[src/rtl/button_sw_conditioner.sv]
// rtl/button_sw_conditioner.sv - per-key sync, debounce, press pulse and hold-to-repeat for button_sw
module button_sw_conditioner #(
  parameter int                N_KEYS          = 12,
  parameter int                DEBOUNCE_CYCLES = 200000,
  parameter int                HOLD_CYCLES     = 25000000,
  parameter int                REPEAT_CYCLES   = 5000000,
  parameter logic [N_KEYS-1:0] REPEAT_MASK     = '0
) (
  input  logic              clk,
  input  logic              rst,
  input  logic [N_KEYS-1:0] button_sw,
  output logic [N_KEYS-1:0] button_sw_level,
  output logic [N_KEYS-1:0] button_sw_oneshot,
  output logic              any_pressed
);

  localparam int HOLD_MAX = (HOLD_CYCLES > REPEAT_CYCLES) ? HOLD_CYCLES : REPEAT_CYCLES;
  localparam int DW       = $clog2(DEBOUNCE_CYCLES + 1);
  localparam int HW       = $clog2(HOLD_MAX);

  localparam logic [DW-1:0] D_TERM = DW'(DEBOUNCE_CYCLES - 1);
  localparam logic [HW-1:0] H_TERM = HW'(HOLD_CYCLES - 1);
  localparam logic [HW-1:0] R_TERM = HW'(REPEAT_CYCLES - 1);

  logic [N_KEYS-1:0] stable_nxt;

  for (genvar i = 0; i < N_KEYS; i++) begin : g_key
    logic          s1;
    logic          s2;
    logic          stable;
    logic          pulse;
    logic          rep_phase;
    logic          rep_fire;
    logic [DW-1:0] dcnt;
    logic [HW-1:0] hcnt;

    // A new level is accepted only after DEBOUNCE_CYCLES consecutive mismatches
    assign stable_nxt[i] = (s2 != stable && dcnt == D_TERM) ? s2 : stable;

    assign rep_fire = REPEAT_MASK[i] && stable &&
                      (rep_phase ? (hcnt == R_TERM) : (hcnt == H_TERM));

    always_ff @(posedge clk or negedge rst) begin
      if (!rst) begin
        s1        <= 1'b0;
        s2        <= 1'b0;
        stable    <= 1'b0;
        dcnt      <= '0;
        hcnt      <= '0;
        rep_phase <= 1'b0;
        pulse     <= 1'b0;
      end else begin
        s1     <= button_sw[i];
        s2     <= s1;
        stable <= stable_nxt[i];

        if (s2 == stable || dcnt == D_TERM) dcnt <= '0;
        else                                dcnt <= dcnt + 1'b1;

        pulse <= (stable_nxt[i] & ~stable) | rep_fire;

        // Hold timer only runs on repeat-enabled keys while the debounced level is high
        if (!REPEAT_MASK[i] || !stable) begin
          hcnt      <= '0;
          rep_phase <= 1'b0;
        end else if (rep_fire) begin
          hcnt      <= '0;
          rep_phase <= 1'b1;
        end else begin
          hcnt <= hcnt + 1'b1;
        end
      end
    end

    assign button_sw_level[i]   = stable;
    assign button_sw_oneshot[i] = pulse;
  end

  always_ff @(posedge clk or negedge rst) begin
    if (!rst) any_pressed <= 1'b0;
    else      any_pressed <= |stable_nxt;
  end

endmodule
[config.mk]
export PLATFORM = ihp-sg13g2
export DESIGN_NAME = button_sw_conditioner
export DESIGN_NICKNAME = d
export VERILOG_FILES = /design/src/rtl/button_sw_conditioner.sv
export SDC_FILE = /design/constraint.sdc
export NUM_CORES = 1
export LEC_CHECK = 0
export ABC_AREA = 0
export BUFFER_PORTS_ARGS = -buffer_cell sg13g2_buf_2
export CAP_MARGIN = 40
export CORE_ASPECT_RATIO = 0.5
export CORE_MARGIN = 22
export CORE_UTILIZATION = 61
export DETAILED_ROUTE_END_ITERATION = 7
export GPL_TIMING_DRIVEN = 0
export MAX_ROUTING_LAYER = Metal4
export PLACE_DENSITY = 0.82
export SETUP_SLACK_MARGIN = 0.5
export SYNTH_ARGS = -nofsm -noshare
export SYNTH_HDL_FRONTEND = slang
export SYNTH_SLANG_ARGS = --single-unit
[constraint.sdc]
create_clock -name clk -period 2.27 [get_ports clk]
set_clock_uncertainty 0.2 [all_clocks]
set_input_delay 0.681 -clock clk [delete_from_list [all_inputs] [get_ports clk]]
set_output_delay 0.681 -clock clk [all_outputs]
set_load 0.03 [all_outputs]
==> flow_summary.yaml, run 1 <==
clock_network:
  clock_latency_ps: 300
  cts_tree: "built"
  clk_path_buf_depth: 3
  numCtsBuffers: 43
  clk_pin_slew_worst_paths_ps: 30
  cts_sinks: 265
  ctsHtreeMaxLevel: 3
  cts-root-buf: "buf_8"
timing:
  drv_fanout: 0
  finalMaxSlewViolations: 0
  final-hold-violation-count: 0
  finalCriticalPeriod_ps: 1754
  finalCritPeriodShare: 0.7725
  setup_viol: 0
  worst_pin_slew_ps: 350.5
  setup_ws_ps: 516.5
  relSlewSlack: 0.8602
  grt_setup_unrepaired: "true"
  fmax_mhz: 570.3
setup_path:
  rr_worst_depth: 9
  r2r-start: "g_key[11].dcnt[1]"
  required_ps: 2240
  path_max_fanout: 4
  critPathCaptureType: "flop"
  crit_path_top_delay_cell: "dfrbpq_1"
  crit_path_max_incr_delay_ps: 220
  path_cells: "and4_1, buf_2, and2_1, buf_2, nand4_1, buf_2, mux2_1, or3_1, or4_1"
  start_kind: "flop"
  worstPathArrival_ps: 1720
  rr_endpoint: "any_pressed"
  worstSetupPathDepth: 9
  cpMostUsedCell: "buf_2"
  cp_top_family: "simple AND/OR/NAND/NOR gates"
  crit_type: "flop to flop"
  path_buf_inv: 3
  reg2reg_slack_ps: 520
global_routing:
  grt_pass1_vias: 8630
  gr-total-overflow: 0
  grtUsageTotal: 0.1064
  antenna_found_initial: 0
  grt_max_degree: 9
  grt_pass1_wl_mm: 53.49
pwr:
  vdd_drop_max_mv: 8.486
  power_density_mw_per_mm2: 428.3
  p_leak_nw: 821.4
logic_synthesis:
  syn-num-nets: 1191
  seq_area_frac_synth: 0.5906
  ys_warn_count: 1
  synth_cell_type_count: 29
  synthCells: 1177
  syn_avg_cell_area_sq_um: 18.67
  ys_dominant_reg_cell: "dfrbpq_1"
  netlist_area_sq_mm: 0.02198
  ys_seq_elements: 265
place:
  io_buffers: 38
  gp_congestion: 0.5728
  post-place-ws_ps: 34.07
  dp_hpwl_mm: 21.89
  dp_cells: 1272
detailed_routing:
  drt-total-wl_mm: 33.09
  postRouteAntennaNets: 0
  wl_per_cell_microns: 24.13
  drtIter0Drc: 362
  drcViolationCount: 0
  vias: 8335
  via_per_inst: 6.080
  firstDrtPassIters: 4
min_path:
  hp-class: "flop to flop"
  hp-start: "g_key[5].stable"
  holdPathStages: 1
  hold_end: "g_key[5].pulse"
finish:
  fin_nets: 1379
  fill_cells: 1363
  area.growth.synth_to_final_pct: 16.07
  final_common_cell: "dfrbpq_1"
  diodes: 0
  drive_gt1_frac: 0.1298
  final_cell_mix: "dfrbpq_1 (251), nor2_1 (234), buf_1 (117), xor2_1 (107), xnor2_1 (105)"
  stdcell_count: 1371
die:
  rows: 35
  dieWidth_microns: 312.5
  dieArea_sq_mm: 0.05569
  die_y_microns: 178.2
  tap_cells: 0
  coreArea_sq_mm: 0.03550
  ioPinCount: 39
  initial_core_util: 0.6192
flow_run:
  drv_cap: 0
outcome:
  outcome: "complete, no violations"
-- flip-flops by register name (all words and copies together), names as in the netlist --
| register | flops |
|---|---|
| any_pressed | 1 |
| g_key.s2 | 12 |
| g_key.s1 | 12 |
| g_key.stable | 12 |
| g_key.pulse | 12 |
| g_key.dcnt | 216 |
-- cell families (layout without fill, tap and decap cells) --
logic type	after synthesis	in the layout	synth area share
buffers and inverters	118	312	0.03632
muxes	12	12	0.009906
and+or+nand+nor	563	563	0.2201
AOI/OAI and AO/OA	7	7	0.003054
DFF	265	265	0.5906
xor gates and xnor gates	212	212	0.1400
-- cell type report --
| class | instances | area, sq um | share of cell area |
|---|---|---|---|
| Clock inverter | 1 | 5.443 | 0.0002134 |
| Sequential cell | 265 | 13010 | 0.5098 |
| Buffer | 73 | 611.5 | 0.02397 |
| Multi-Input combinational cell | 794 | 8299 | 0.3253 |
| Inverter | 45 | 244.9 | 0.009601 |
| Clock buffer | 50 | 2072 | 0.08122 |
| Timing Repair Buffer | 143 | 1272 | 0.04985 |
-- stage by stage --
| step | total power (W) | util | hold WS (ps) | TNS [ps] | area [sq um] |
|---|---|---|---|---|---|
| after CTS | 0.01094 | 0.7081 | 82.53 | 0 | 25130 |
| after detailed placement | 0.006668 | 0.6405 | -15.78 | 0 | 22740 |
| after floorplan | 0.006551 | - | -16.42 | 0 | 21980 |
| final | 0.01093 | 0.7187 | 81.44 | 0 | 25510 |
| after global routing | 0.01113 | 0.7187 | 100.1 | 0 | 25510 |
| after global placement | 0.006679 | 0.6289 | -15.83 | -490490 | 22320 |
-- what timing repair did --
| action | 4_1_cts | 5_1_grt |
|---|---|---|
| endpoints found under the setup margin | 78 | 200 |
| setup buffers | 13 | 23 |
| gates resized for setup | 14 | 57 |
| endpoints found under the hold margin | 12 | 0 |
| pin swaps | 5 | 13 |
| hold buffers | 12 | 0 |
-- worst reg2reg max path, stage by stage (launching register included) --
cell and delay [ps]:
dfrbpq_1 220, and4_1 170, buf_2 100, and2_1 90, buf_2 90, nand4_1 160
buf_2 140, mux2_1 140, or3_1 150, or4_1 180
-- synthesized netlist by cell type, types with 3 or more instances --
| cell | instances | area (sq um) |
|---|---|---|
| nand3_1 | 58 | 526.2 |
| and4_1 | 19 | 275.8 |
| nand4_1 | 39 | 424.6 |
| or3_1 | 3 | 38.10 |
| xor2_1 | 107 | 1553 |
| or4_1 | 3 | 43.55 |
| mux2_1 | 12 | 217.7 |
| buf_2 | 4 | 36.29 |
| and2_1 | 22 | 199.6 |
| or2_1 | 19 | 172.4 |
| nand2_1 | 93 | 675.0 |
| nor4_1 | 25 | 272.2 |
| nor4_2 | 3 | 65.32 |
| nor2_1 | 236 | 1713 |
| nand2b_1 | 11 | 99.79 |
| o21ai_1 | 3 | 27.22 |
| inv_1 | 45 | 244.9 |
| xnor2_1 | 105 | 1524 |
| nor3_1 | 23 | 208.7 |
| dfrbpq_1 | 265 | 12980 |
| a21oi_1 | 3 | 27.22 |
| buf_1 | 68 | 493.5 |
| nor3_2 | 4 | 65.32 |
-- worst max path at each step --
stage | start | to | slack [ps]
floorplan | g_key[8].dcnt[0] | g_key[8].dcnt[17] | 670
global placement | rst | g_key[5].dcnt[10] | -1960
detailed placement | rst | g_key[8].dcnt[0] | 30
CTS | g_key[1].dcnt[2] | any_pressed | 500
global route | g_key[1].dcnt[3] | any_pressed | 440
finish | g_key[11].dcnt[1] | any_pressed | 520
-- report_power, final --
group | total (W) | internal [W] | switching (W)
combinational | 0.000211 | 0.0000764 | 0.000135
clock | 0.00428 | 0.00290 | 0.00137
sequential | 0.00644 | 0.00639 | 0.0000430
-- metal layers --
layer | vias to the layer above | GRT usage | wire [microns]
Metal2 | 3820 | 0.2092 | 19360
Metal1 | 4389 | - | -
Metal3 | 126 | 0.1091 | 12960
Metal5 | - | - | 0
Metal4 | 0 | 0.00007921 | 761
(Power assumes the default switching activity.)
==> run 2: changes to the inputs <==
- clock period: 2.27 -> 1.8 ns (I/O delays scaled with it)
==> flow_summary.yaml, run 2 (synthesis gave the netlist of run 1 again) <==
pwr:
  power_density_mw_per_mm2: 476.4
  vdd_drop_max_mv: 6.515
  p_leak_nw: 709.1
clock_network:
  cts-root-buf: "buf_8"
  clk_pin_slew_worst_paths_ps: 30
  clk_path_buf_depth: 3
  clock_latency_ps: 310
  ctsHtreeMaxLevel: 3
  numCtsBuffers: 43
  cts_sinks: 265
  cts_tree: "built"
place:
  io_buffers: 38
  dp_hpwl_mm: 22.15
  gp_congestion: 0.5827
  post-place-ws_ps: -297.6
  dpl_cell_area_sq_mm: 0.02312
finish:
  regArea_sq_mm: 0.01309
  fill_cells: 757
  diodes: 0
  area.growth.synth_to_final_pct: 36.95
  final_cell_mix: "dfrbpq_1 (204), buf_1 (191), nor2_2 (121), nor2_1 (116), xor2_1 (107)"
  final_core_util: 0.8479
  fin_nets: 1588
  fin_area_sq_mm: 0.03010
  regMostFlops: "g_key.dcnt"
  final_common_cell: "dfrbpq_1"
  drive_gt1_frac: 0.3367
  largest_register_ffs: 216
  multi_input_area_sq_mm: 0.009009
timing:
  final-hold-violation-count: 1
  relSlewSlack: 0.8823
  setup_ws_ps: -122.6
  fmax_mhz: 520.1
  drv_fanout: 0
  setup_viol: 8
  finalCriticalPeriod_ps: 1923
  grt_setup_unrepaired: "true"
  worst_pin_slew_ps: 295.0
  finalCritPeriodShare: 1.068
  fin_hold_ws_ps: -3.018
  finalMaxSlewViolations: 0
detailed_routing:
  drcViolationCount: 0
  vias: 11490
  firstDrtPassIters: 5
  drt-total-wl_mm: 59.30
  via_per_inst: 7.272
  drtIter0Drc: 1134
  postRouteAntennaNets: 0
  wl_per_cell_microns: 37.53
global_routing:
  grt_max_degree: 9
  grt_pass1_wl_mm: 64.09
  antenna_found_initial: 0
  gr-total-overflow: 0
  grt_pass1_vias: 9543
  grtUsageTotal: 0.1308
setup_path:
  critPathCaptureType: "flop"
  required_ps: 1780
  worstPathArrival_ps: 1900
  path_max_fanout: 3
  start_kind: "flop"
  crit_type: "flop to flop"
die:
  initial_core_util: 0.6192
  dieArea_sq_mm: 0.05569
  tap_cells: 0
  dieWidth_microns: 312.5
  die_y_microns: 178.2
  rows: 35
  ioPinCount: 39
  coreArea_sq_mm: 0.03550
outcome:
  violations: "hold timing, setup timing"
  outcome: "finished with violations"
min_path:
  hp-class: "flop to flop"
flow_run:
  drv_cap: 0
-- run 2: what timing repair did --
item,4_1_cts,5_1_grt
pin swaps,57,141
resized for setup,164,340
hold endpoints to repair,7,0
hold buffers,7,0
endpoints found under the setup margin,446,353
setup buffers,138,110
-- run 2: power by group --
group / switching, W / internal, W
Sequential: 0.0000457 / 0.00808
Clock: 0.00199 / 0.00367
Combinational: 0.000292 / 0.000267
Total: 0.00233 / 0.0120
-- run 2: metal layers --
metal   vias to the layer above  routed length (microns)  GRT usage  part of all wire
Metal1                     4823                        -          -                 -
Metal3                      994                    21160     0.1221              0.36
Metal2                     5672                    30320     0.2670              0.51
Metal5                        -                        0          -                 0
Metal4                        0                     7819   0.006020              0.13
-- run 2: worst max-delay path, stage by stage, from the launching register on --
cell,delay (ps)
dfrbpq_1,240
nand2_1,140
nor4_2,280
nand3_1,220
mux2_2,240
or4_1,240
or4_1,230
-- run 2: final cells by class --
class,count,area share
Inverter,45,0.008137
Buffer,73,0.03972
Sequential cell,265,0.4350
Clock inverter,1,0.0001808
Multi-Input combinational cell,794,0.2993
Timing Repair Buffer,352,0.1489
Clock buffer,50,0.06884
-- run 2: through the flow --
stage / TNS (ps) / hold slack (ps) / cells / total power [W]
6_report: -334.6 / -3.018 / 1580 / 0.01434
5_1_grt: -1364 / -0.9248 / 1580 / 0.01452
4_1_cts: 0 / 1.069 / 1470 / 0.01392
3_5_place_dp: -18250 / -14.52 / 1274 / 0.008442
3_3_place_gp: -572970 / -15.64 / 1215 / 0.008453
2_1_floorplan: 0 / -16.42 / 1177 / 0.008292
-- run 2: worst paths after layout --
| check | from | slack (ps) | depth (start not counted) | end |
|---|---|---|---|---|
| max in group asynchronous | rst | 530 | 6 | g_key[11].dcnt[7] |
| worst max-delay path | g_key[1].dcnt[10] | -120 | 6 | any_pressed |
| worst max register to register | g_key[1].dcnt[10] | -120 | 6 | any_pressed |
| worst min register to register | g_key[8].s1 | -3 | 0 | g_key[8].s2 |
| worst min-delay path | g_key[8].s1 | -3 | 0 | g_key[8].s2 |
| min in group asynchronous | rst | 440 | 3 | g_key[11].dcnt[16] |
==> run 3: changes to the inputs <==
--- a/config.mk
+++ b/config.mk
@@ -15,5 +15,5 @@
 export GPL_TIMING_DRIVEN = 0
-export MAX_ROUTING_LAYER = Metal4
 export PLACE_DENSITY = 0.82
 export SETUP_SLACK_MARGIN = 0.5
+export SKIP_CTS_REPAIR_TIMING = 1
 export SYNTH_ARGS = -nofsm -noshare
--- a/constraint.sdc
+++ b/constraint.sdc
@@ -4,2 +4,2 @@
 set_output_delay 0.54 -clock clk [all_outputs]
-set_load 0.03 [all_outputs]
+set_load 0.005 [all_outputs]
==> flow_summary.yaml, run 3 (synthesis gave the netlist of run 1 again) <==
timing:
  final-hold-violation-count: 1
  fin_hold_ws_ps: -3.895
  finalMaxSlewViolations: 0
  finalCriticalPeriod_ps: 1931
  grt_setup_unrepaired: "true"
  worst_pin_slew_ps: 292.3
  fmax_mhz: 517.8
  finalCritPeriodShare: 1.073
  setup_ws_ps: -131.1
  setup_viol: 4
  relSlewSlack: 0.8834
  drv_fanout: 0
place:
  dp_hpwl_mm: 22.15
  dp_cells: 1274
  gp_congestion: 0.4842
  dpl_cell_area_sq_mm: 0.02312
  io_buffers: 38
global_routing:
  grtUsageTotal: 0.07482
  grt_max_degree: 9
  antenna_found_initial: 0
  grt_pass1_vias: 8421
  gr-total-overflow: 0
  grt_pass1_wl_mm: 52.34
detailed_routing:
  top_layer: "Metal5"
  wl_metal4_mm: 5.436
  drcViolationCount: 0
  postRouteAntennaNets: 0
  drtIter0Drc: 943
  firstDrtPassIters: 5
  routedLengthmetal2_mm: 28.57
  wl_per_cell_microns: 34.05
  vias: 10990
  via_per_inst: 7.071
  drt-total-wl_mm: 52.91
  metal3_length_mm: 18.88
finish:
  fin_nets: 1562
  area.growth.synth_to_final_pct: 31.27
  final_core_util: 0.8128
  stdcell_count: 1554
  final_cell_mix: "buf_1 (233), dfrbpq_1 (212), nor2_1 (128), nor2_2 (109), xor2_1 (107)"
  fill_cells: 926
  final_common_cell: "buf_1"
  drive_gt1_frac: 0.2767
  diodes: 0
  fin_area_sq_mm: 0.02885
  largest_register_ffs: 216
  regMostFlops: "g_key.dcnt"
setup_path:
  required_ps: 1760
  r2r-start: "g_key[5].dcnt[2]"
  worstPathArrival_ps: 1890
  rr_endpoint: "g_key[5].dcnt[17]"
  crit_start: "g_key[5].dcnt[2]"
  reg2reg_slack_ps: -130
  critPathCaptureType: "flop"
  start_kind: "flop"
  rr_worst_depth: 8
  worstSetupEndpoint: "g_key[5].dcnt[17]"
  path_max_fanout: 4
  crit_type: "flop to flop"
die:
  dieArea_sq_mm: 0.05569
  die_y_microns: 178.2
  rows: 35
  tap_cells: 0
  dieWidth_microns: 312.5
  initial_core_util: 0.6192
  coreArea_sq_mm: 0.03550
  ioPinCount: 39
clock_network:
  numCtsBuffers: 43
  clk_path_buf_depth: 3
  clk_pin_slew_worst_paths_ps: 30
  ctsHtreeMaxLevel: 3
  cts-root-buf: "buf_8"
  cts_tree: "built"
  cts_sinks: 265
  clock_latency_ps: 310
pwr:
  power_w: 0.01422
  vdd_drop_max_mv: 9.540
  power_density_mw_per_mm2: 493.0
  p_leak_nw: 728.7
min_path:
  holdPathStages: 0
  hp-class: "flop to flop"
flow_run:
  drv_cap: 0
outcome:
  outcome: "finished with violations"
  violations: "hold timing, setup timing"
==> run 3: changes by cell type in the layout (fill, tap and decap cells not counted), sizes merged <==
cell	before	now
buf	468	444
dlygate4sd3	7	5
==> run 3: how the worst min path moves through the flow <==
stage,from,to
after CTS,g_key[6].s1,g_key[6].s2
after global placement,g_key[3].s1,g_key[3].s2
final,g_key[11].s1,g_key[11].s2
after global routing,g_key[11].s1,g_key[11].s2
after detailed placement,g_key[2].s1,g_key[2].s2
after floorplan,g_key[0].s1,g_key[0].s2
==> run 3: final cells by class <==
type | instances | area [sq um] | share of cell area
Buffer | 73 | 1237 | 0.04289
Clock buffer | 50 | 2072 | 0.07181
Clock inverter | 1 | 5.443 | 0.0001887
Inverter | 45 | 244.9 | 0.008489
Multi-Input combinational cell | 794 | 8891 | 0.3081
Sequential cell | 265 | 13080 | 0.4533
Timing Repair Buffer | 326 | 3324 | 0.1152
==> run 3: routing by layer <==
metal	GRT usage	up-vias
Metal5	0	-
Metal4	0	6
Metal2	0.2043	5401
Metal1	-	4782
Metal3	0.1070	800
==> run 3: critical path, stage by stage (launching register included) <==
cell	delay (ps)
dfrbpq_2	190
and4_1	180
buf_8	80
nand4_1	180
nor4_2	310
nand3_1	220
buf_2	140
o21ai_1	150
a21oi_1	140
==> run 3: power by group <==
group          total, W  switching [W]  internal, W
Clock           0.00559        0.00192      0.00367
Sequential      0.00813      0.0000531      0.00807
Combinational  0.000505       0.000264     0.000241
==> run 3: stage by stage <==
stage / setup TNS, ps / setup WS (ps)
after floorplan: 0 / 247.6
after global placement: -572970 / -2249
after detailed placement: -18250 / -297.6
after CTS: -34.26 / -34.26
after global routing: -832.8 / -186.1
final: -294.6 / -131.1
